Note: the PDK is modified. The flow below ran on ASAP7 with modified .lib files, in which the cells' delays, pin capacitances and power were randomly rescaled. The results are therefore not those of the original ASAP7. The other PDK files (.lef, .gds, wire RC) are unchanged.

[src/rtl/decode_pkg.sv]
// Shared decode definitions: opcode indices (one-hot bit positions seen by the
// multicycle controller), instruction field positions and fetch FSM states.
package decode_pkg;

  localparam int NOPS = 23;

  // Opcode values double as bit indices into the controller's one-hot vector
  localparam int OP_NOP  = 0;
  localparam int OP_LD   = 1;
  localparam int OP_ST   = 2;
  localparam int OP_LDI  = 3;
  localparam int OP_MV   = 4;
  localparam int OP_ADD  = 5;
  localparam int OP_SUB  = 6;
  localparam int OP_AND  = 7;
  localparam int OP_OR   = 8;
  localparam int OP_XOR  = 9;
  localparam int OP_NOT  = 10;
  localparam int OP_SHL  = 11;
  localparam int OP_SHR  = 12;
  localparam int OP_ADDI = 13;
  localparam int OP_SUBI = 14;
  localparam int OP_CMP  = 15;
  localparam int OP_BR   = 16;
  localparam int OP_BEQ  = 17;
  localparam int OP_BNE  = 18;
  localparam int OP_JMP  = 19;
  localparam int OP_CALL = 20;
  localparam int OP_RET  = 21;
  localparam int OP_HALT = 22;

  localparam int OPC_MSB = 15;
  localparam int OPC_LSB = 11;
  localparam int RA_MSB  = 10;
  localparam int RA_LSB  = 7;
  localparam int RB_MSB  = 6;
  localparam int RB_LSB  = 3;
  localparam int IMM_MSB = 6;
  localparam int IMM_LSB = 0;

  typedef enum logic [1:0] {
    S_IDLE   = 2'b00,
    S_WAIT   = 2'b01,
    S_DECODE = 2'b10
  } state_e;

endpackage

[src/rtl/opcode_onehot_dec.sv]
// Combinational opcode -> one-hot translation; out-of-range opcodes give an
// all-zero vector and raise illegal.
module opcode_onehot_dec #(
  parameter int OPW  = 5,
  parameter int NOPS = 23
) (
  input  logic [OPW-1:0]  opcode,
  output logic [NOPS-1:0] onehot,
  output logic            illegal
);

  always_comb begin
    onehot = '0;
    for (int i = 0; i < NOPS; i++) begin
      onehot[i] = (opcode == i[OPW-1:0]);
    end
    illegal = ~|onehot;
  end

endmodule

[src/rtl/instr_decode_unit.sv]
// Fetch-side instruction register with load handshake, registered one-hot
// opcode decode, field extraction, sticky illegal flag and decode counter.
module instr_decode_unit
  import decode_pkg::*;
#(
  parameter int IW   = 16,
  parameter int OPW  = 5,
  parameter int NOPS = decode_pkg::NOPS,
  parameter int CNTW = 16
) (
  input  logic            clock,
  input  logic            resetn,
  input  logic            ir_load,
  input  logic            mem_valid,
  input  logic [IW-1:0]   mem_data,
  input  logic            illegal_clr,
  output logic [NOPS-1:0] op_onehot,
  output logic [3:0]      A_vec_4bits,
  output logic [3:0]      rb_field,
  output logic [6:0]      imm7,
  output logic [IW-1:0]   ir,
  output logic            busy,
  output logic            dec_valid,
  output logic            illegal_op,
  output logic [CNTW-1:0] instr_count
);

  state_e          state_q, state_d;
  logic [IW-1:0]   ir_q, ir_d;
  logic [NOPS-1:0] op_onehot_q, op_onehot_d;
  logic [3:0]      ra_q, ra_d;
  logic [3:0]      rb_q, rb_d;
  logic [6:0]      imm_q, imm_d;
  logic            dec_valid_q, dec_valid_d;
  logic            illegal_q, illegal_d;
  logic [CNTW-1:0] cnt_q, cnt_d;

  logic [NOPS-1:0] dec_onehot;
  logic            dec_illegal;

  opcode_onehot_dec #(
    .OPW  (OPW),
    .NOPS (NOPS)
  ) u_dec (
    .opcode  (ir_q[IW-1 -: OPW]),
    .onehot  (dec_onehot),
    .illegal (dec_illegal)
  );

  always_comb begin
    state_d     = state_q;
    ir_d        = ir_q;
    op_onehot_d = op_onehot_q;
    ra_d        = ra_q;
    rb_d        = rb_q;
    imm_d       = imm_q;
    dec_valid_d = 1'b0;
    cnt_d       = cnt_q;

    case (state_q)
      S_IDLE: begin
        if (ir_load) begin
          if (mem_valid) begin
            ir_d    = mem_data;
            state_d = S_DECODE;
          end else begin
            state_d = S_WAIT;
          end
        end
      end
      // The request is remembered here; ir_load is no longer looked at
      S_WAIT: begin
        if (mem_valid) begin
          ir_d    = mem_data;
          state_d = S_DECODE;
        end
      end
      S_DECODE: begin
        op_onehot_d = dec_onehot;
        ra_d        = ir_q[RA_MSB:RA_LSB];
        rb_d        = ir_q[RB_MSB:RB_LSB];
        imm_d       = ir_q[IMM_MSB:IMM_LSB];
        dec_valid_d = 1'b1;
        cnt_d       = cnt_q + CNTW'(1);
        state_d     = S_IDLE;
      end
      default: state_d = S_IDLE;
    endcase
  end

  // A fresh illegal decode overrides a coincident clear
  always_comb begin
    illegal_d = illegal_q;
    if (illegal_clr) illegal_d = 1'b0;
    if (state_q == S_DECODE && dec_illegal) illegal_d = 1'b1;
  end

  always_ff @(posedge clock or negedge resetn) begin
    if (!resetn) begin
      state_q     <= S_IDLE;
      ir_q        <= '0;
      op_onehot_q <= '0;
      ra_q        <= '0;
      rb_q        <= '0;
      imm_q       <= '0;
      dec_valid_q <= 1'b0;
      illegal_q   <= 1'b0;
      cnt_q       <= '0;
    end else begin
      state_q     <= state_d;
      ir_q        <= ir_d;
      op_onehot_q <= op_onehot_d;
      ra_q        <= ra_d;
      rb_q        <= rb_d;
      imm_q       <= imm_d;
      dec_valid_q <= dec_valid_d;
      illegal_q   <= illegal_d;
      cnt_q       <= cnt_d;
    end
  end

  assign ir          = ir_q;
  assign op_onehot   = op_onehot_q;
  assign A_vec_4bits = ra_q;
  assign rb_field    = rb_q;
  assign imm7        = imm_q;
  assign dec_valid   = dec_valid_q;
  assign illegal_op  = illegal_q;
  assign instr_count = cnt_q;
  assign busy        = (state_q == S_WAIT) || (state_q == S_DECODE);

endmodule

[config.mk]
export PLATFORM = asap7
export DESIGN_NAME = instr_decode_unit
export DESIGN_NICKNAME = d
export VERILOG_FILES = /design/src/rtl/decode_pkg.sv /design/src/rtl/opcode_onehot_dec.sv /design/src/rtl/instr_decode_unit.sv
export SDC_FILE = /design/constraint.sdc
export NUM_CORES = 1
export LEC_CHECK = 0
export ABC_AREA = 1
export BUFFER_PORTS_ARGS = -buffer_cell BUFx2_ASAP7_75t_R
export CAP_MARGIN = 5
export CORE_UTILIZATION = 59
export CORNER = WC
export DETAILED_ROUTE_END_ITERATION = 16
export PLACE_DENSITY = 0.87
export SLEW_MARGIN = 30
export SYNTH_ARGS = -nofsm -noshare
export SYNTH_HDL_FRONTEND = slang
export SYNTH_SLANG_ARGS = --single-unit
export WC_NLDM_LIB_FILES = /design/modified/asap7sc7p5t_AO_RVT_SS_nldm_211120.lib /design/modified/asap7sc7p5t_INVBUF_RVT_SS_nldm_220122.lib /design/modified/asap7sc7p5t_OA_RVT_SS_nldm_211120.lib /design/modified/asap7sc7p5t_SIMPLE_RVT_SS_nldm_211120.lib /design/modified/asap7sc7p5t_SEQ_RVT_SS_nldm_220123.lib
[constraint.sdc]
# times in ps, capacitances in fF
create_clock -name clock -period 808 [get_ports clock]
set_input_delay 40.4 -clock clock [delete_from_list [all_inputs] [get_ports clock]]
set_output_delay 40.4 -clock clock [all_outputs]
set_load 3 [all_outputs]
[asap7_excerpts/config.mk]
# From asap7/config.mk (excerpt)
# A value set with ?= is a default, which the design's own settings replace.
export DONT_USE_CELLS          = *x1p*_ASAP7* *xp*_ASAP7*
export DONT_USE_CELLS          += SDF* ICG*
export PLACE_DENSITY ?= 0.60
export MIN_ROUTING_LAYER       ?= M2
export MIN_CLK_ROUTING_LAYER   ?= M4
export MAX_ROUTING_LAYER       ?= M7
[asap7_excerpts/tech.lef]
# From asap7/lef/asap7_tech_1x_201209.lef (excerpt)
LAYER M2
  TYPE ROUTING ;
  DIRECTION HORIZONTAL ;
  WIDTH 0.018 ;
  PITCH 0.045 0.036 ;
END M2
LAYER M3
  TYPE ROUTING ;
  DIRECTION VERTICAL ;
  PITCH 0.036 ;
  WIDTH 0.018 ;
END M3
LAYER M4
  TYPE ROUTING ;
  DIRECTION HORIZONTAL ;
  PITCH 0.048 ;
  WIDTH 0.024 ;
END M4
LAYER M5
  TYPE ROUTING ;
  DIRECTION VERTICAL ;
  PITCH 0.048 ;
  WIDTH 0.024 ;
END M5
LAYER M6
  TYPE ROUTING ;
  DIRECTION HORIZONTAL ;
  PITCH 0.064 ;
  WIDTH 0.032 ;
END M6
LAYER M7
  TYPE ROUTING ;
  DIRECTION VERTICAL ;
  PITCH 0.064 ;
  WIDTH 0.032 ;
  TYPE ROUTING ;
  DIRECTION VERTICAL ;
END M7
# From asap7/lef/asap7sc7p5t_28_R_1x_220121a.lef (excerpt)
SITE asap7sc7p5t
  CLASS CORE ;
  SIZE 0.054 BY 0.270 ;
END asap7sc7p5t
[asap7_excerpts/setRC.tcl]
# From asap7/setRC.tcl (excerpt)
# Resistance in kohm and capacitance in fF, per um of wire. Final timing uses extracted values instead.
set_layer_rc -layer M2 -resistance 4.62311E-02 -capacitance 1.84542E-01
set_layer_rc -layer M3 -resistance 3.63251E-02 -capacitance 1.53955E-01
set_layer_rc -layer M4 -resistance 2.03083E-02 -capacitance 1.89434E-01
set_layer_rc -layer M5 -resistance 1.93005E-02 -capacitance 1.71593E-01
set_layer_rc -layer M6 -resistance 1.18619E-02 -capacitance 1.76146E-01
set_layer_rc -layer M7 -resistance 1.25311E-02 -capacitance 1.47030E-01
set_wire_rc -signal -resistance 3.23151E-02 -capacitance 1.73323E-01
set_wire_rc -clock -resistance 5.13971E-02 -capacitance 1.44549E-01
[asap7_excerpts/modified/cells.lib]
/* Modified .lib (not the original ASAP7 values) */
/* An excerpt, not the whole library; the values are the modified ones that the flow read. It holds,
   for a selection of cell families, the type with the most total area after synthesis (run 1). It
   also covers part of the worst setup path after layout (run 1). Some of that path's arcs have
   their delay table, with only the index points near the path's slews and loads. Where several
   tables fit an arc's edges, the slowest sets its delay; tables that set no delay on this path are
   left out. Further tables are examples, with their first few index points only. Units and nominal
   conditions, the same in each file, are given once. Other cells, attributes and tables are
   omitted. */
/* /design/modified/asap7sc7p5t_AO_RVT_SS_nldm_211120.lib (modified) */
library (asap7sc7p5t_AO_RVT_SS_nldm_211120) {
  delay_model : table_lookup;
  capacitive_load_unit (1,ff);
  leakage_power_unit : "1pW";
  time_unit : "1ps";
  voltage_unit : "1V";
  nom_voltage : 0.63;
  lu_table_template (delay_template_7x7_x1) {
    variable_1 : input_net_transition;
    variable_2 : total_output_net_capacitance;
  }
  cell (AO21x1_ASAP7_75t_R) {
    area : 0.08748;
    leakage_power () {
      value : 1818.95;
    }
    pin (Y) {
      direction : output;
      function : "(A1 * A2) + (B)";
      max_capacitance : 46.08;
      timing () {
        related_pin : "A1";
        timing_sense : positive_unate;
        timing_type : combinational;
        cell_rise (delay_template_7x7_x1) {
          index_1 ("5, 10");
          index_2 ("0.72, 1.44, 2.88");
          values ( \
            "33.116, 40.1629, 53.146", \
            "34.8107, 41.8617, 54.8429" \
          );
        }
      }
    }
    pin (A1) {
      direction : input;
      capacitance : 0.463055;
    }
    pin (A2) {
      direction : input;
      capacitance : 0.475427;
    }
    pin (B) {
      direction : input;
      capacitance : 0.476227;
    }
  }
}
/* /design/modified/asap7sc7p5t_INVBUF_RVT_SS_nldm_220122.lib (modified) */
library (asap7sc7p5t_INVBUF_RVT_SS_nldm_211120) {
  lu_table_template (delay_template_7x7_x1) {
    variable_1 : input_net_transition;
    variable_2 : total_output_net_capacitance;
  }
  power_lut_template (power_template_7x7_x1) {
    variable_1 : input_transition_time;
    variable_2 : total_output_net_capacitance;
  }
  cell (BUFx6f_ASAP7_75t_R) {
    area : 0.1458;
    leakage_power () {
      value : 5827.44;
    }
    pin (Y) {
      direction : output;
      function : "A";
      max_capacitance : 184.32;
      timing () {
        related_pin : "A";
        timing_sense : positive_unate;
        timing_type : combinational;
        cell_rise (delay_template_7x7_x1) {
          index_1 ("5, 10, 20");
          index_2 ("2.88, 5.76");
          values ( \
            "17.4535, 20.6731", \
            "19.0701, 22.3445", \
            "22.1768, 25.3695" \
          );
        }
      }
    }
    pin (A) {
      direction : input;
      capacitance : 1.05209;
    }
  }
  cell (INVx1_ASAP7_75t_R) {
    area : 0.04374;
    leakage_power () {
      value : 1265.81;
    }
    pin (Y) {
      direction : output;
      function : "!A";
      max_capacitance : 46.08;
      timing () {
        related_pin : "A";
        timing_sense : negative_unate;
        timing_type : combinational;
        cell_fall (delay_template_7x7_x1) {
          index_1 ("160, 320");
          index_2 ("11.52, 23.04");
          values ( \
            "92.2422, 135.562", \
            "128.093, 182.464" \
          );
        }
      }
      internal_power () {
        related_pin : "A";
        rise_power (power_template_7x7_x1) {
          index_1 ("5, 10");
          index_2 ("0.72, 1.44, 2.88");
          values ( \
            "0.150529, 0.152853, 0.154505", \
            "0.146226, 0.149538, 0.151486" \
          );
        }
      }
    }
    pin (A) {
      direction : input;
      capacitance : 0.509314;
    }
  }
  cell (INVx3_ASAP7_75t_R) {
    area : 0.0729;
    pin (Y) {
      direction : output;
      function : "!A";
      max_capacitance : 92.16;
      timing () {
        related_pin : "A";
        timing_sense : negative_unate;
        timing_type : combinational;
        cell_fall (delay_template_7x7_x1) {
          index_1 ("80, 160");
          index_2 ("2.88, 5.76, 11.52");
          values ( \
            "20.2442, 27.7305, 38.4477", \
            "27.4356, 37.9213, 53.0983" \
          );
        }
      }
    }
    pin (A) {
      direction : input;
      capacitance : 1.44511;
    }
  }
}
/* /design/modified/asap7sc7p5t_OA_RVT_SS_nldm_211120.lib (modified) */
library (asap7sc7p5t_OA_RVT_SS_nldm_211120) {
  lu_table_template (delay_template_7x7_x1) {
    variable_1 : input_net_transition;
    variable_2 : total_output_net_capacitance;
  }
  power_lut_template (power_template_7x7_x1) {
    variable_1 : input_transition_time;
    variable_2 : total_output_net_capacitance;
  }
  cell (OAI22x1_ASAP7_75t_R) {
    area : 0.1458;
    leakage_power () {
      value : 4505.07;
    }
    pin (Y) {
      direction : output;
      function : "(!A1 * !A2) + (!B1 * !B2)";
      max_capacitance : 46.08;
      timing () {
        related_pin : "A1";
        timing_sense : negative_unate;
        timing_type : combinational;
        when : "(!A2 * B1 * !B2)";
        cell_rise (delay_template_7x7_x1) {
          index_1 ("40, 80, 160");
          index_2 ("0.72, 1.44, 2.88");
          values ( \
            "20.056, 24.9031, 33.4278", \
            "24.7052, 30.6834, 40.9294", \
            "31.153, 38.5142, 51.3065" \
          );
        }
      }
      internal_power () {
        related_pin : "B2";
        when : "(!A1 * A2 * !B1)";
        rise_power (power_template_7x7_x1) {
          index_1 ("5, 10, 20");
          index_2 ("0.72, 1.44");
          values ( \
            "0.382348, 0.38356", \
            "0.377686, 0.378305", \
            "0.373788, 0.372467" \
          );
        }
      }
    }
    pin (A1) {
      direction : input;
      capacitance : 0.720052;
    }
    pin (A2) {
      direction : input;
      capacitance : 0.821097;
    }
    pin (B1) {
      direction : input;
      capacitance : 0.657127;
    }
    pin (B2) {
      direction : input;
      capacitance : 0.758083;
    }
  }
}
/* /design/modified/asap7sc7p5t_SIMPLE_RVT_SS_nldm_211120.lib (modified) */
library (asap7sc7p5t_SIMPLE_RVT_SS_nldm_211120) {
  lu_table_template (delay_template_7x7_x1) {
    variable_1 : input_net_transition;
    variable_2 : total_output_net_capacitance;
  }
  cell (AND3x1_ASAP7_75t_R) {
    area : 0.08748;
    leakage_power () {
      value : 2653.73;
    }
    pin (Y) {
      direction : output;
      function : "(A * B * C)";
      max_capacitance : 46.08;
      timing () {
        related_pin : "A";
        timing_sense : positive_unate;
        timing_type : combinational;
        cell_rise (delay_template_7x7_x1) {
          index_1 ("5, 10, 20");
          index_2 ("0.72, 1.44");
          values ( \
            "27.8322, 32.8953", \
            "28.8828, 33.916", \
            "31.2909, 36.339" \
          );
        }
      }
    }
    pin (A) {
      direction : input;
      capacitance : 0.460881;
    }
    pin (B) {
      direction : input;
      capacitance : 0.429352;
    }
    pin (C) {
      direction : input;
      capacitance : 0.428688;
    }
  }
  cell (NAND2x1_ASAP7_75t_R) {
    area : 0.08748;
    leakage_power () {
      value : 1417.66;
    }
    pin (Y) {
      direction : output;
      function : "(!A) + (!B)";
      max_capacitance : 46.08;
      timing () {
        related_pin : "A";
        timing_sense : negative_unate;
        timing_type : combinational;
        cell_rise (delay_template_7x7_x1) {
          index_1 ("5, 10");
          index_2 ("0.72, 1.44");
          values ( \
            "14.7943, 19.4853", \
            "16.4193, 21.1507" \
          );
        }
      }
    }
    pin (A) {
      direction : input;
      capacitance : 0.906401;
    }
    pin (B) {
      direction : input;
      capacitance : 0.905955;
    }
  }
  cell (NOR2x1_ASAP7_75t_R) {
    area : 0.08748;
    leakage_power () {
      value : 1447.21;
    }
    pin (Y) {
      direction : output;
      function : "(!A * !B)";
      max_capacitance : 46.08;
    }
    pin (A) {
      direction : input;
      capacitance : 0.695752;
    }
    pin (B) {
      direction : input;
      capacitance : 0.707184;
    }
  }
  cell (NOR2x2_ASAP7_75t_R) {
    area : 0.1458;
    pin (Y) {
      direction : output;
      function : "(!A * !B)";
      max_capacitance : 92.16;
      timing () {
        related_pin : "B";
        timing_sense : negative_unate;
        timing_type : combinational;
        cell_rise (delay_template_7x7_x1) {
          index_1 ("20, 40");
          index_2 ("23.04, 46.08, 92.16");
          values ( \
            "78.1388, 144.845, 278.105", \
            "83.997, 150.434, 283.783" \
          );
        }
      }
    }
    pin (A) {
      direction : input;
      capacitance : 1.3395;
    }
    pin (B) {
      direction : input;
      capacitance : 1.42614;
    }
  }
  cell (OR3x1_ASAP7_75t_R) {
    area : 0.08748;
    leakage_power () {
      value : 2042.96;
    }
    pin (Y) {
      direction : output;
      function : "(A) + (B) + (C)";
      max_capacitance : 46.08;
      timing () {
        related_pin : "A";
        timing_sense : positive_unate;
        timing_type : combinational;
        cell_fall (delay_template_7x7_x1) {
          index_1 ("40, 80, 160, 320");
          index_2 ("1.44, 2.88, 5.76");
          values ( \
            "48.835, 56.958, 70.9152", \
            "57.7268, 66.0337, 80.142", \
            "69.4829, 78.0243, 92.5029", \
            "86.5452, 95.4612, 110.243" \
          );
        }
      }
    }
    pin (A) {
      direction : input;
      capacitance : 0.571146;
    }
    pin (B) {
      direction : input;
      capacitance : 0.531339;
    }
    pin (C) {
      direction : input;
      capacitance : 0.531881;
    }
  }
  cell (TIEHIx1_ASAP7_75t_R) {
    area : 0.04374;
    leakage_power () {
      value : 1.87334;
    }
    pin (H) {
      direction : output;
      function : "1";
    }
  }
  cell (XOR2x2_ASAP7_75t_R) {
    area : 0.16038;
    leakage_power () {
      value : 6879.3;
    }
    pin (Y) {
      direction : output;
      function : "(A * !B) + (!A * B)";
      max_capacitance : 92.16;
      timing () {
        related_pin : "A";
        timing_sense : positive_unate;
        timing_type : combinational;
        when : "!B";
        cell_rise (delay_template_7x7_x1) {
          index_1 ("5, 10, 20");
          index_2 ("1.44, 2.88");
          values ( \
            "39.1999, 46.4454", \
            "40.9284, 48.1584", \
            "43.9059, 51.1357" \
          );
        }
      }
    }
    pin (A) {
      direction : input;
      capacitance : 0.83031;
    }
    pin (B) {
      direction : input;
      capacitance : 0.883133;
    }
  }
}
/* /design/modified/asap7sc7p5t_SEQ_RVT_SS_nldm_220123.lib (modified) */
library (asap7sc7p5t_SEQ_RVT_SS_nldm_220123) {
  lu_table_template (delay_template_7x7) {
    variable_1 : input_net_transition;
    variable_2 : total_output_net_capacitance;
  }
  power_lut_template (passive_power_template_7x1) {
    variable_1 : input_transition_time;
  }
  cell (DFFASRHQNx1_ASAP7_75t_R) {
    area : 0.37908;
    leakage_power () {
      value : 5285.79;
    }
    pin (QN) {
      direction : output;
      function : "IQN";
      max_capacitance : 46.08;
      timing () {
        related_pin : "CLK";
        timing_sense : non_unate;
        timing_type : rising_edge;
        cell_rise (delay_template_7x7) {
          index_1 ("40, 80");
          index_2 ("2.88, 5.76, 11.52");
          values ( \
            "104.048, 125.254, 162.165", \
            "114.405, 135.611, 172.512" \
          );
        }
      }
    }
    pin (CLK) {
      direction : input;
      capacitance : 0.416623;
      internal_power () {
        when : "(!D * !RESETN * !SETN * !QN)";
        rise_power (passive_power_template_7x1) {
          index_1 ("5, 10");
          values ( \
            "0.191041, 0.189626" \
          );
        }
      }
    }
    pin (D) {
      direction : input;
      capacitance : 0.506699;
    }
    pin (RESETN) {
      direction : input;
      capacitance : 0.675864;
    }
    pin (SETN) {
      direction : input;
      capacitance : 0.985354;
    }
    ff (IQN,IQNN) {
      clear : "!SETN";
      clocked_on : "CLK";
      next_state : "!D";
      preset : "!RESETN";
    }
  }
}
The following results are with the modified .lib, not the original.
# Word level (Yosys, flattened, before mapping)
# Cells that the tools add are included.
[word_totals] register_bits=74 inputBits=21 output_inout_bits=73 elab_cells=56
[op_classes] n_addsub=1 n_eq_ne=26 mux=10 n_reduce_logical=10
[op_table] cell="$eq A5 B4 Y1 const B" n=8
[op_table] cell="$eq A5 B5 Y1 const B" n=7
[op_table] cell="$mux W16" n=2
[op_table] cell="$pmux W16 S2" n=1
[op_table] cell="$reduce_or A23 Y1" n=1
[op_table] cell="$eq A5 B3 Y1 const B" n=4
[op_table] cell="$add A16 B1 Y16 const B" n=1
[op_table] cell="$eq A5 B2 Y1 const B" n=2
[op_table] cell="$mux W2" n=3
[op_table] cell="$eq A5 B1 Y1 const B" n=1
[op_table] cell="$logic_not A5 Y1" n=1
[op_table] cell="$ne A2 B2 Y1 const B" n=2
[op_table] cell="$pmux W2 S2" n=1
[op_table] cell="$reduce_and A2 Y1" n=2
[op_table] cell="$reduce_bool A2 Y1" n=2
[op_table] cell="$mux W1" n=3
[op_table] cell="$eq A2 B1 Y1 const B" n=1
[op_table] cell="$eq A2 B2 Y1 const B" n=1
[op_table] cell="$logic_not A2 Y1" n=1
[op_table] cell="$logic_and A1 B1 Y1" n=1
[op_table] cell="$logic_not A1 Y1" n=1
[op_table] cell="$logic_or A1 B1 Y1" n=1

# Logic depth before layout (Yosys ltp)
# Gate-level depths: netlist (run 1).
[depth] ltp_word=5 mapped_depth=8 ltp_nobuf=7

# Modules after synthesis
# Synthesis (run 1) repeated with hierarchy kept, for this count alone.
[unflattened] hier_cells=403 hier_area_um2=55.462
[modules_own_cells] module="instr_decode_unit" n_inst=1 cells_each=360 area_per_inst_um2=50.607 seq_area_each_um2=26.536
[modules_own_cells] module="opcode_onehot_dec" n_inst=1 cells_each=43 area_per_inst_um2=4.855 seq_area_each_um2=0.000

# Worst setup path after synthesis (run 1)
# No wires, ideal clock.
[synth_timing] kind="register to register" start="register state_q[0]" end="register ir_q[10], in the netlist ir[10]" setup_ps=30.4 t_arrival_ps=283.8 t_required_ps=777.6 setup_slack_ps=493.8 path_stages_with_launch=9 path_buffers=3 period_less_slack_ps=314.2 path_cell_list="DFFASRHQNx1 INVx3 NOR2x1 OR3x1 BUFx6f BUFx12f NAND2x1 OA21x2 BUFx6f"
[synth_via] elab_chain_cells=3 word_cells_on_any_way=6 cone_classes="eq/ne: 2; mux: 1; reduce/logical: 3"
[synth_lines] item="start: declaration" line="instr_decode_unit.sv:28" source="state_e state_q, state_d;"
[synth_lines] item="start signal: assignment" line="instr_decode_unit.sv:110" source="state_q <= state_d;"
[synth_lines] item="$eq A2 B1 Y1 or $logic_not A2 Y1 (tied branches)" line="instr_decode_unit.sv:60" source="case (state_q)"
[synth_lines] item="$reduce_bool A2 Y1 (no source line) or $ne A2 B2 Y1 (tied branches)"
[synth_lines] item="$reduce_and A2 Y1 (no source line)"
[synth_lines] item="end signal: assignment" line="instr_decode_unit.sv:111" source="ir_q <= ir_d;"
[synth_lines] item="end: declaration" line="instr_decode_unit.sv:29" source="logic [IW-1:0] ir_q, ir_d;"
# Several ways; a longest one is shown, not always the timed one.
# A chain may end at the register's enable or synchronous reset.

# Worst setup path after layout (run 1)
[layout_timing] start="register state_q[0]" end="register op_onehot_q[14], in the netlist op_onehot[14]"
[layout_via] elab_chain_cells=1
[layout_lines] item="$eq A2 B2 Y1" line="instr_decode_unit.sv:60"
[layout_lines] item="end signal: assignment" line="instr_decode_unit.sv:112" source="op_onehot_q <= op_onehot_d;"
[layout_lines] item="end: declaration" line="instr_decode_unit.sv:30" source="logic [NOPS-1:0] op_onehot_q, op_onehot_d;"
# Every way passes these cells.

# The excerpt's cells in the synthesized netlist (run 1)
[synth_cells_by_type] lib_cell="DFFASRHQNx1" n=70 area_um2=26.536
[synth_cells_by_type] lib_cell="INVx1" n=84 area_um2=3.674
[synth_cells_by_type] lib_cell="OAI22x1" n=24 area_um2=3.499
[synth_cells_by_type] lib_cell="NAND2x1" n=28 area_um2=2.449
[synth_cells_by_type] lib_cell="AND3x1" n=20 area_um2=1.750
[synth_cells_by_type] lib_cell="NOR2x1" n=19 area_um2=1.662
[synth_cells_by_type] lib_cell="BUFx6f" n=11 area_um2=1.604
[synth_cells_by_type] lib_cell="OR3x1" n=14 area_um2=1.225
[synth_cells_by_type] lib_cell="AO21x1" n=12 area_um2=1.050
[synth_cells_by_type] lib_cell="XOR2x2" n=5 area_um2=0.802
[synth_cells_by_type] lib_cell="NOR2x2" n=2 area_um2=0.292
[synth_cells_by_type] lib_cell="INVx3" n=1 area_um2=0.073
[synth_cells_by_type] lib_cell="TIEHIx1" n=1 area_um2=0.044
[synth_cells_by_type] lib_cell="other types (13)" n=68 area_um2=7.800
[synth_cells_by_type] lib_cell="all cells" n=359 area_um2=52.459

# Worst setup path after layout (run 1), arc by arc
# Loads are pin plus wire capacitance. Wire resistance can move a delay away from a plain table lookup.
[layout_launch] kind="register to register" launch_clk_at_ps=75.9
[layout_arcs] lib_cell="DFFASRHQNx1" pins="CLK to QN" edges="rise to rise" input_wire_delay_ps=0.0 input_slew_ps=42.4 fanout=13 load_fF=8.23 cell_delay_ps=141.2 out_arrival_ps=217.0
[layout_arcs] lib_cell="INVx3" pins="A to Y" edges="rise to fall" input_wire_delay_ps=0.5 input_slew_ps=132.8 fanout=4 load_fF=3.50 cell_delay_ps=26.9 out_arrival_ps=244.5
[layout_arcs] lib_cell="NOR2x2" pins="B to Y" edges="fall to rise" input_wire_delay_ps=0.3 input_slew_ps=31.2 fanout=33 load_fF=29.39 cell_delay_ps=92.3 out_arrival_ps=337.1
[layout_arcs] lib_cell="INVx1" pins="A to Y" edges="rise to fall" input_wire_delay_ps=16.0 input_slew_ps=216.7 fanout=20 load_fF=14.29 cell_delay_ps=115.2 out_arrival_ps=468.3
[layout_arcs] lib_cell="OR3x1" pins="A to Y" edges="fall to fall" input_wire_delay_ps=1.3 input_slew_ps=145.6 fanout=4 load_fF=3.35 cell_delay_ps=78.1 out_arrival_ps=547.7
[layout_arcs] lib_cell="OAI22x1" pins="A1 to Y" edges="fall to rise" input_wire_delay_ps=0.2 input_slew_ps=43.6 fanout=1 load_fF=0.68 cell_delay_ps=20.2 out_arrival_ps=568.0
[layout_capture] t_arrival_ps=568.1 t_required_ps=850.4 setup_slack_ps=282.3

The following results are with the modified .lib, not the original.
==> impl_metrics.yaml, run 1 <==
clock_network:
  ctsHoldBuffers: 22
  cts.sinks: 70
  postCtsSetupBuffers: 0
  cts_tree: "built"
  clk-insertion-delay-late_ps: 78
  h-tree-depth: 3
  root_buffer: "BUFx2"
  cts_resized: 0
  cts_buffer_depth: 2
  clk_pin_slew_ps: 42
  numCtsBuffers: 9
worst_setup_path:
  crit_path_top_delay_cell: "DFFASRHQNx1"
  crit_end: "op_onehot[14]"
  required_ps: 850
  r2r_start: "state_q[0]"
  cp-end-kind: "flip-flop"
  slowest_delay_ps: 141
  crit_path_start_kind: "flip-flop"
  crit_start: "state_q[0]"
  r2r_slack_ps: 282
  crit_fanout: 33
  rr_endpoint: "op_onehot[14]"
  crit_type: "reg2reg"
  rr_worst_depth: 5
  cp.arrival_ps: 568
  worstPathCellList: "INVx3, NOR2x2, INVx1, OR3x1, OAI22x1"
yosys:
  synth_cell_types: 26
  syn_area_um2: 52.5
  avgSynthCellArea_um2: 0.146
  synthFlopType: "DFFASRHQNx1"
  syn_inst: 359
  yosysSeqAreaShare_pct: 50.6
  ys_seq_elements: 70
  async_reset_ff_share_pct: 100
  yosysWarnings: 1
power:
  cellPowerDensity_nw_per_um2: 3100
  ir_drop_v: 0.00103
  p_leak_nw: 856
routing:
  drc_errors: 0
  drt-total-wl_um: 1020
  avgViaCountPerCell: 6.11
  postRouteAntennaNets: 0
  drt-pass1-iter-count: 4
  post_drt_wl_per_cell_um: 1.69
  drtIter0Drc: 150
  vias: 3702
global_routing:
  grt.total_usage_pct: 9.70
  grt_pass1_wl_um: 1670
  grt_pass1_vias: 3449
  overflow: 0
  grt_max_degree: 39
timing:
  min_period_ps: 526
  slew_headroom_pct: 32.3
  hold_slack_ps: 6.17
  finalCritPeriodShare_pct: 65.1
  timing.fmax_ghz: 1.90
  tightest_slew_ps: 217
  hold_viol_final: 0
  setup_viol: 0
  setup_slack_ps: 282
  fin_tns_setup_ps: 0
  rsz0062_at_grt: "false"
  final_max_slew_viol_count: 0
  skew_ps: 8.74
cells_and_area:
  final_cell_mix: "134 x BUFx2, 84 x INVx1, 70 x DFFASRHQNx1, 70 x TIEHIx1, 28 x NAND2x1"
  layout_commonest_cell: "BUFx2"
  diodes: 0
  nFillCells: 428
  final_area_um2: 64.5
  fin_nets: 554
  seq_area_um2: 26.5
  syn_to_final_growth_pct: 22.9
  multiInputGateArea_um2: 18.4
  layout-drive-gt1-share_pct: 32.7
  post-route-util_pct: 74.8
flow_run:
  maxCapViolCount: 0
floorplanning:
  placementRows: 34
  core-area_um2: 86.3
  die_area_um2: 131
  die_w_um: 11.4
  start_util_pct: 60.8
  boundaryPins: 94
  die_y_um: 11.4
run_status:
  status: "finished clean"
place:
  place_hpwl_um: 761
  dp_worst_setup_slack_ps: 303
  placed_area_um2: 60.7
  place_congestion: 0.540
  port_buffers: 93
worst_hold_path:
  hold_path.class: "in2reg"
[critical path: cells and delay by family (launching register included)]
kind                   cells  cell delay (ps)
and+or+nand+nor            2              170
DFF                        1              141
AOI/OAI and AO/OA          1               20
buffers and inverters      2              142
[cells in the mapped netlist (2+ instances only)]
library cell / n / area, um2
AND2x2: 3 / 0.262
AND3x1: 20 / 1.75
AO21x1: 12 / 1.05
BUFx12f: 2 / 0.525
BUFx2: 15 / 1.09
BUFx3: 5 / 0.437
BUFx6f: 11 / 1.60
DFFASRHQNx1: 70 / 26.5
INVx1: 84 / 3.67
NAND2x1: 28 / 2.45
NAND3x1: 8 / 1.28
NOR2x1: 19 / 1.66
NOR2x2: 2 / 0.292
NOR3x1: 6 / 0.962
OA21x2: 18 / 1.84
OAI21x1: 6 / 0.700
OAI22x1: 24 / 3.50
OR3x1: 14 / 1.22
XOR2x2: 5 / 0.802
[sequential cells by signal (all words and copies together) (netlist names)]
name         flops
A_vec_4bits      4
dec_valid        1
illegal_op       1
imm7             4
instr_count     16
ir              16
op_onehot       23
rb_field         3
state_q          2
[layout make-up]
class	instances	share of cell area [%]
tie cells	70	4.75
repair buffers	128	14.5
flip-flops and latches	70	41.1
well taps	68	3.07
multi-input cells	169	28.5
clock inverters	4	0.520
clock buffers	12	1.70
inverters	85	5.81
[how the worst min path moves through the flow]
| stage | from | to | depth (start not counted) |
|---|---|---|---|
| final | mem_data[0] | ir[0] | 3 |
| after global routing | mem_data[15] | ir[15] | 3 |
| after CTS | mem_data[9] | ir[9] | 3 |
| after detailed placement | illegal_clr | illegal_op | 2 |
| after global placement | illegal_clr | illegal_op | 2 |
| after floorplan | resetn | A_vec_4bits[0] | 0 |
[metrics by stage]
stage | total power, W | instances
2_1_floorplan | 0.000142 | 428
3_3_place_gp | 0.000154 | 557
3_5_place_dp | 0.000155 | 557
4_1_cts | 0.000200 | 595
5_1_grt | 0.000208 | 606
6_report | 0.000200 | 606
[where the power goes]
part	internal (W)	switching, W	total, W	leakage [nW]
combinational	0.0000337	0.0000430	0.0000774	629
clock	0.0000173	0.0000274	0.0000447	26.5
sequential	0.0000686	0.00000923	0.0000780	200
total	0.000120	0.0000797	0.000200	856
[per-layer routing]
metal / vias to the layer above / GRT usage, % / wire length, um
M2: 1950 / 22.2 / 337
M4: 55 / 2.80 / 124
M7: - / 0 / 0
M5: 0 / 3.26 / 45
M6: 0 / 0 / 0
M3: 322 / 19.5 / 516
M1: 1375 / - / -
[kinds of logic after synthesis]
| family | share of synthesized area, % |
|---|---|
| DFF | 50.6 |
| buffers and inverters | 14.3 |
| and+or+nand+nor | 19.4 |
| xor gates and xnor gates | 1.83 |
| other | 0.0834 |
| AOI/OAI and AO/OA | 13.7 |
Note: power is estimated with default switching activity, not from simulation.
==> run 2, diff against run 1 <==
--- a/config.mk
+++ b/config.mk
@@ -5,13 +5,13 @@
 export SDC_FILE = /design/constraint.sdc
 export NUM_CORES = 1
 export LEC_CHECK = 0
-export ABC_AREA = 1
+export ABC_AREA = 0
 export BUFFER_PORTS_ARGS = -buffer_cell BUFx2_ASAP7_75t_R
 export CAP_MARGIN = 5
-export CORE_UTILIZATION = 59
+export CORE_UTILIZATION = 49
 export CORNER = WC
 export DETAILED_ROUTE_END_ITERATION = 16
-export PLACE_DENSITY = 0.87
+export PLACE_DENSITY = 0.78
 export SLEW_MARGIN = 30
 export SYNTH_ARGS = -nofsm -noshare
 export SYNTH_HDL_FRONTEND = slang
==> constraint.sdc (replaced) <==
# times in ps, capacitances in fF
create_clock -name clock -period 480 [get_ports clock]
set_input_delay 24 -clock clock [delete_from_list [all_inputs] [get_ports clock]]
set_output_delay 24 -clock clock [all_outputs]
set_load 3 [all_outputs]
The following results are with the modified .lib, not the original.
==> impl_metrics.yaml, run 2 <==
yosys:
  synthTopCellsByArea: "DFFASRHQNx1 56%, OAI22x1 6.8%, INVx1 6.6%"
  synthFlopType: "DFFASRHQNx1"
  yosysMostFrequentCell: "INVx1"
  synth_cell_types: 26
  synth_common_cells: "72 x INVx1, 70 x DFFASRHQNx1, 29 x BUFx2, 29 x OR3x1, 22 x OAI22x1"
  yosysSeqAreaShare_pct: 55.9
  syn_inst: 313
  yosysWarnings: 1
  async_reset_ff_share_pct: 100
  ys_seq_elements: 70
  yosys.area.top_type_share_pct: 55.9
  syn_area_um2: 47.5
  avgSynthCellArea_um2: 0.152
  synth_area_leader_cell: "DFFASRHQNx1"
floorplanning:
  die_area_um2: 140
  die_y_um: 11.8
  placementRows: 36
  core-area_um2: 95.0
  start_util_pct: 50.0
  boundaryPins: 94
  die_w_um: 11.8
worst_hold_path:
  hold_path.class: "in2reg"
timing:
  setup_viol: 0
  rsz0062_at_grt: "false"
  slew_headroom_pct: 49.0
  timing.fmax_ghz: 2.47
  final_max_slew_viol_count: 0
  tightest_slew_ps: 163
  min_period_ps: 405
  hold_slack_ps: 8.66
  hold_viol_final: 0
  finalCritPeriodShare_pct: 84.4
  fin_tns_setup_ps: 0
  skew_ps: 9.86
cells_and_area:
  multiInputGateArea_um2: 15.2
  diodes: 0
  layout_commonest_cell: "BUFx2"
  syn_to_final_growth_pct: 30.8
  layout-drive-gt1-share_pct: 36.6
  stdcell_count: 575
  fin_nets: 519
  post-route-util_pct: 65.4
  seq_area_um2: 26.5
  final_cell_mix: "141 x BUFx2, 71 x INVx1, 70 x DFFASRHQNx1, 70 x TIEHIx1, 29 x OR3x1"
  nFillCells: 505
  largest_reg_flops: 23
worst_setup_path:
  crit_type: "reg2reg"
  crit_fanout: 12
  worstPathCellList: "OR2x2, OR5x1, OR5x2, XNOR2x1"
  crit_path_top_delay_cell: "DFFASRHQNx1"
  r2r_slack_ps: 75
  path_buf_inv: 0
  slowest_delay_ps: 112
  cp_top_family: "simple AND/OR/NAND/NOR gates"
  cp-end-kind: "flip-flop"
  cp.arrival_ps: 453
  crit_path_start_kind: "flip-flop"
  required_ps: 528
routing:
  post_drt_wl_per_cell_um: 1.60
  postRouteAntennaNets: 0
  drtIter0Drc: 104
  drt-pass1-iter-count: 3
  drc_errors: 0
  drt-total-wl_um: 921
  avgViaCountPerCell: 5.78
  vias: 3326
clock_network:
  clk-insertion-delay-late_ps: 80
  cts_tree: "built"
  h-tree-depth: 3
  cts_buffer_depth: 2
  clk_pin_slew_ps: 48
  root_buffer: "BUFx2"
  cts.sinks: 70
  numCtsBuffers: 9
place:
  port_buffers: 93
  numPlacedInstances: 519
  place_congestion: 0.537
  place_hpwl_um: 668
global_routing:
  grt_pass1_wl_um: 1480
  grt_pass1_vias: 3198
  grt.total_usage_pct: 8.22
  grt_max_degree: 51
  overflow: 0
run_status:
  status: "finished clean"
flow_run:
  maxCapViolCount: 0
power:
  cellPowerDensity_nw_per_um2: 5570
  ir_drop_v: 0.00165
  p_leak_nw: 880
[run 2: cell count changes after synthesis, sizes merged, moves of 5 or more]
cell | before | now
OR3 | 14 | 29
OA21 | 18 | 11
NOR3 | 6 | 0
NAND2 | 28 | 4
AND3 | 21 | 0
INV | 85 | 73
NAND3 | 8 | 0
OR4 | 0 | 8
NOR2 | 21 | 16
XNOR2 | 1 | 15
OR2 | 0 | 5
[run 2: metal layers]
layer  vias up  routed length [um]  track usage, %
M5           0                  53            3.67
M7           -                   0               0
M1        1259                   -               -
M6           0                   0               0
M4          56                 111            3.84
M2        1786                 310            17.5
M3         225                 446            15.8
[run 2: kinds of logic (layout without fill, tap and decap cells)]
kind of cell | after synthesis | count (layout) | share of synthesized area, %
buf+inv | 105 | 226 | 12.0
flops | 70 | 70 | 55.9
simple gates | 67 | 67 | 13.0
compound gates | 54 | 54 | 13.3
xor+xnor | 16 | 16 | 5.71
other cells | 1 | 70 | 0.0921
[run 2: where the power goes]
group / switching (W) / internal [W] / total, W
combinational: 0.0000678 / 0.0000576 / 0.000126
sequential: 0.0000142 / 0.000116 / 0.000130
clock: 0.0000455 / 0.0000440 / 0.0000896
total: 0.000128 / 0.000217 / 0.000346
[run 2: area by class of cell]
type | instances | area share, %
Clock inverter | 3 | 0.399
Clock buffer | 13 | 2.53
Timing Repair Buffer | 137 | 16.4
Tap cell | 72 | 3.38
Multi-Input combinational cell | 137 | 24.5
Inverter | 73 | 5.19
Tie cell | 70 | 4.93
Sequential cell | 70 | 42.7
[run 2: metrics by stage]
stage	setup WS [ps]	power [W]	cell area, um2
2_1_floorplan	122	0.000227	50.5
3_3_place_gp	89.9	0.000253	57.3
3_5_place_dp	85.4	0.000255	57.3
4_1_cts	75.9	0.000346	61.8
5_1_grt	66.1	0.000358	62.1
6_report	75.1	0.000346	62.1
[run 2: timing repair]
item                                   CTS  global route
endpoints found under the hold margin   68             4
hold buffers                            36             4
setup buffers                            0             0
[run 2: path summary, 6_finish.rpt]
| path | from | to | cells past startpoint |
|---|---|---|---|
| max reg2reg | instr_count[0] | instr_count[10] | 4 |
| max in group asynchronous | resetn | ir[5] | 5 |
| min reg2reg | op_onehot[4] | op_onehot[4] | 1 |
| min in group asynchronous | resetn | op_onehot[3] | 5 |
| max | instr_count[0] | instr_count[10] | 4 |
| min | mem_valid | state_q[0] | 4 |
[run 2: tightest hold or removal path, stage by stage]
cell and delay [ps]:
BUFx2 18, INVx1 7, OA211x2 41, BUFx2 24
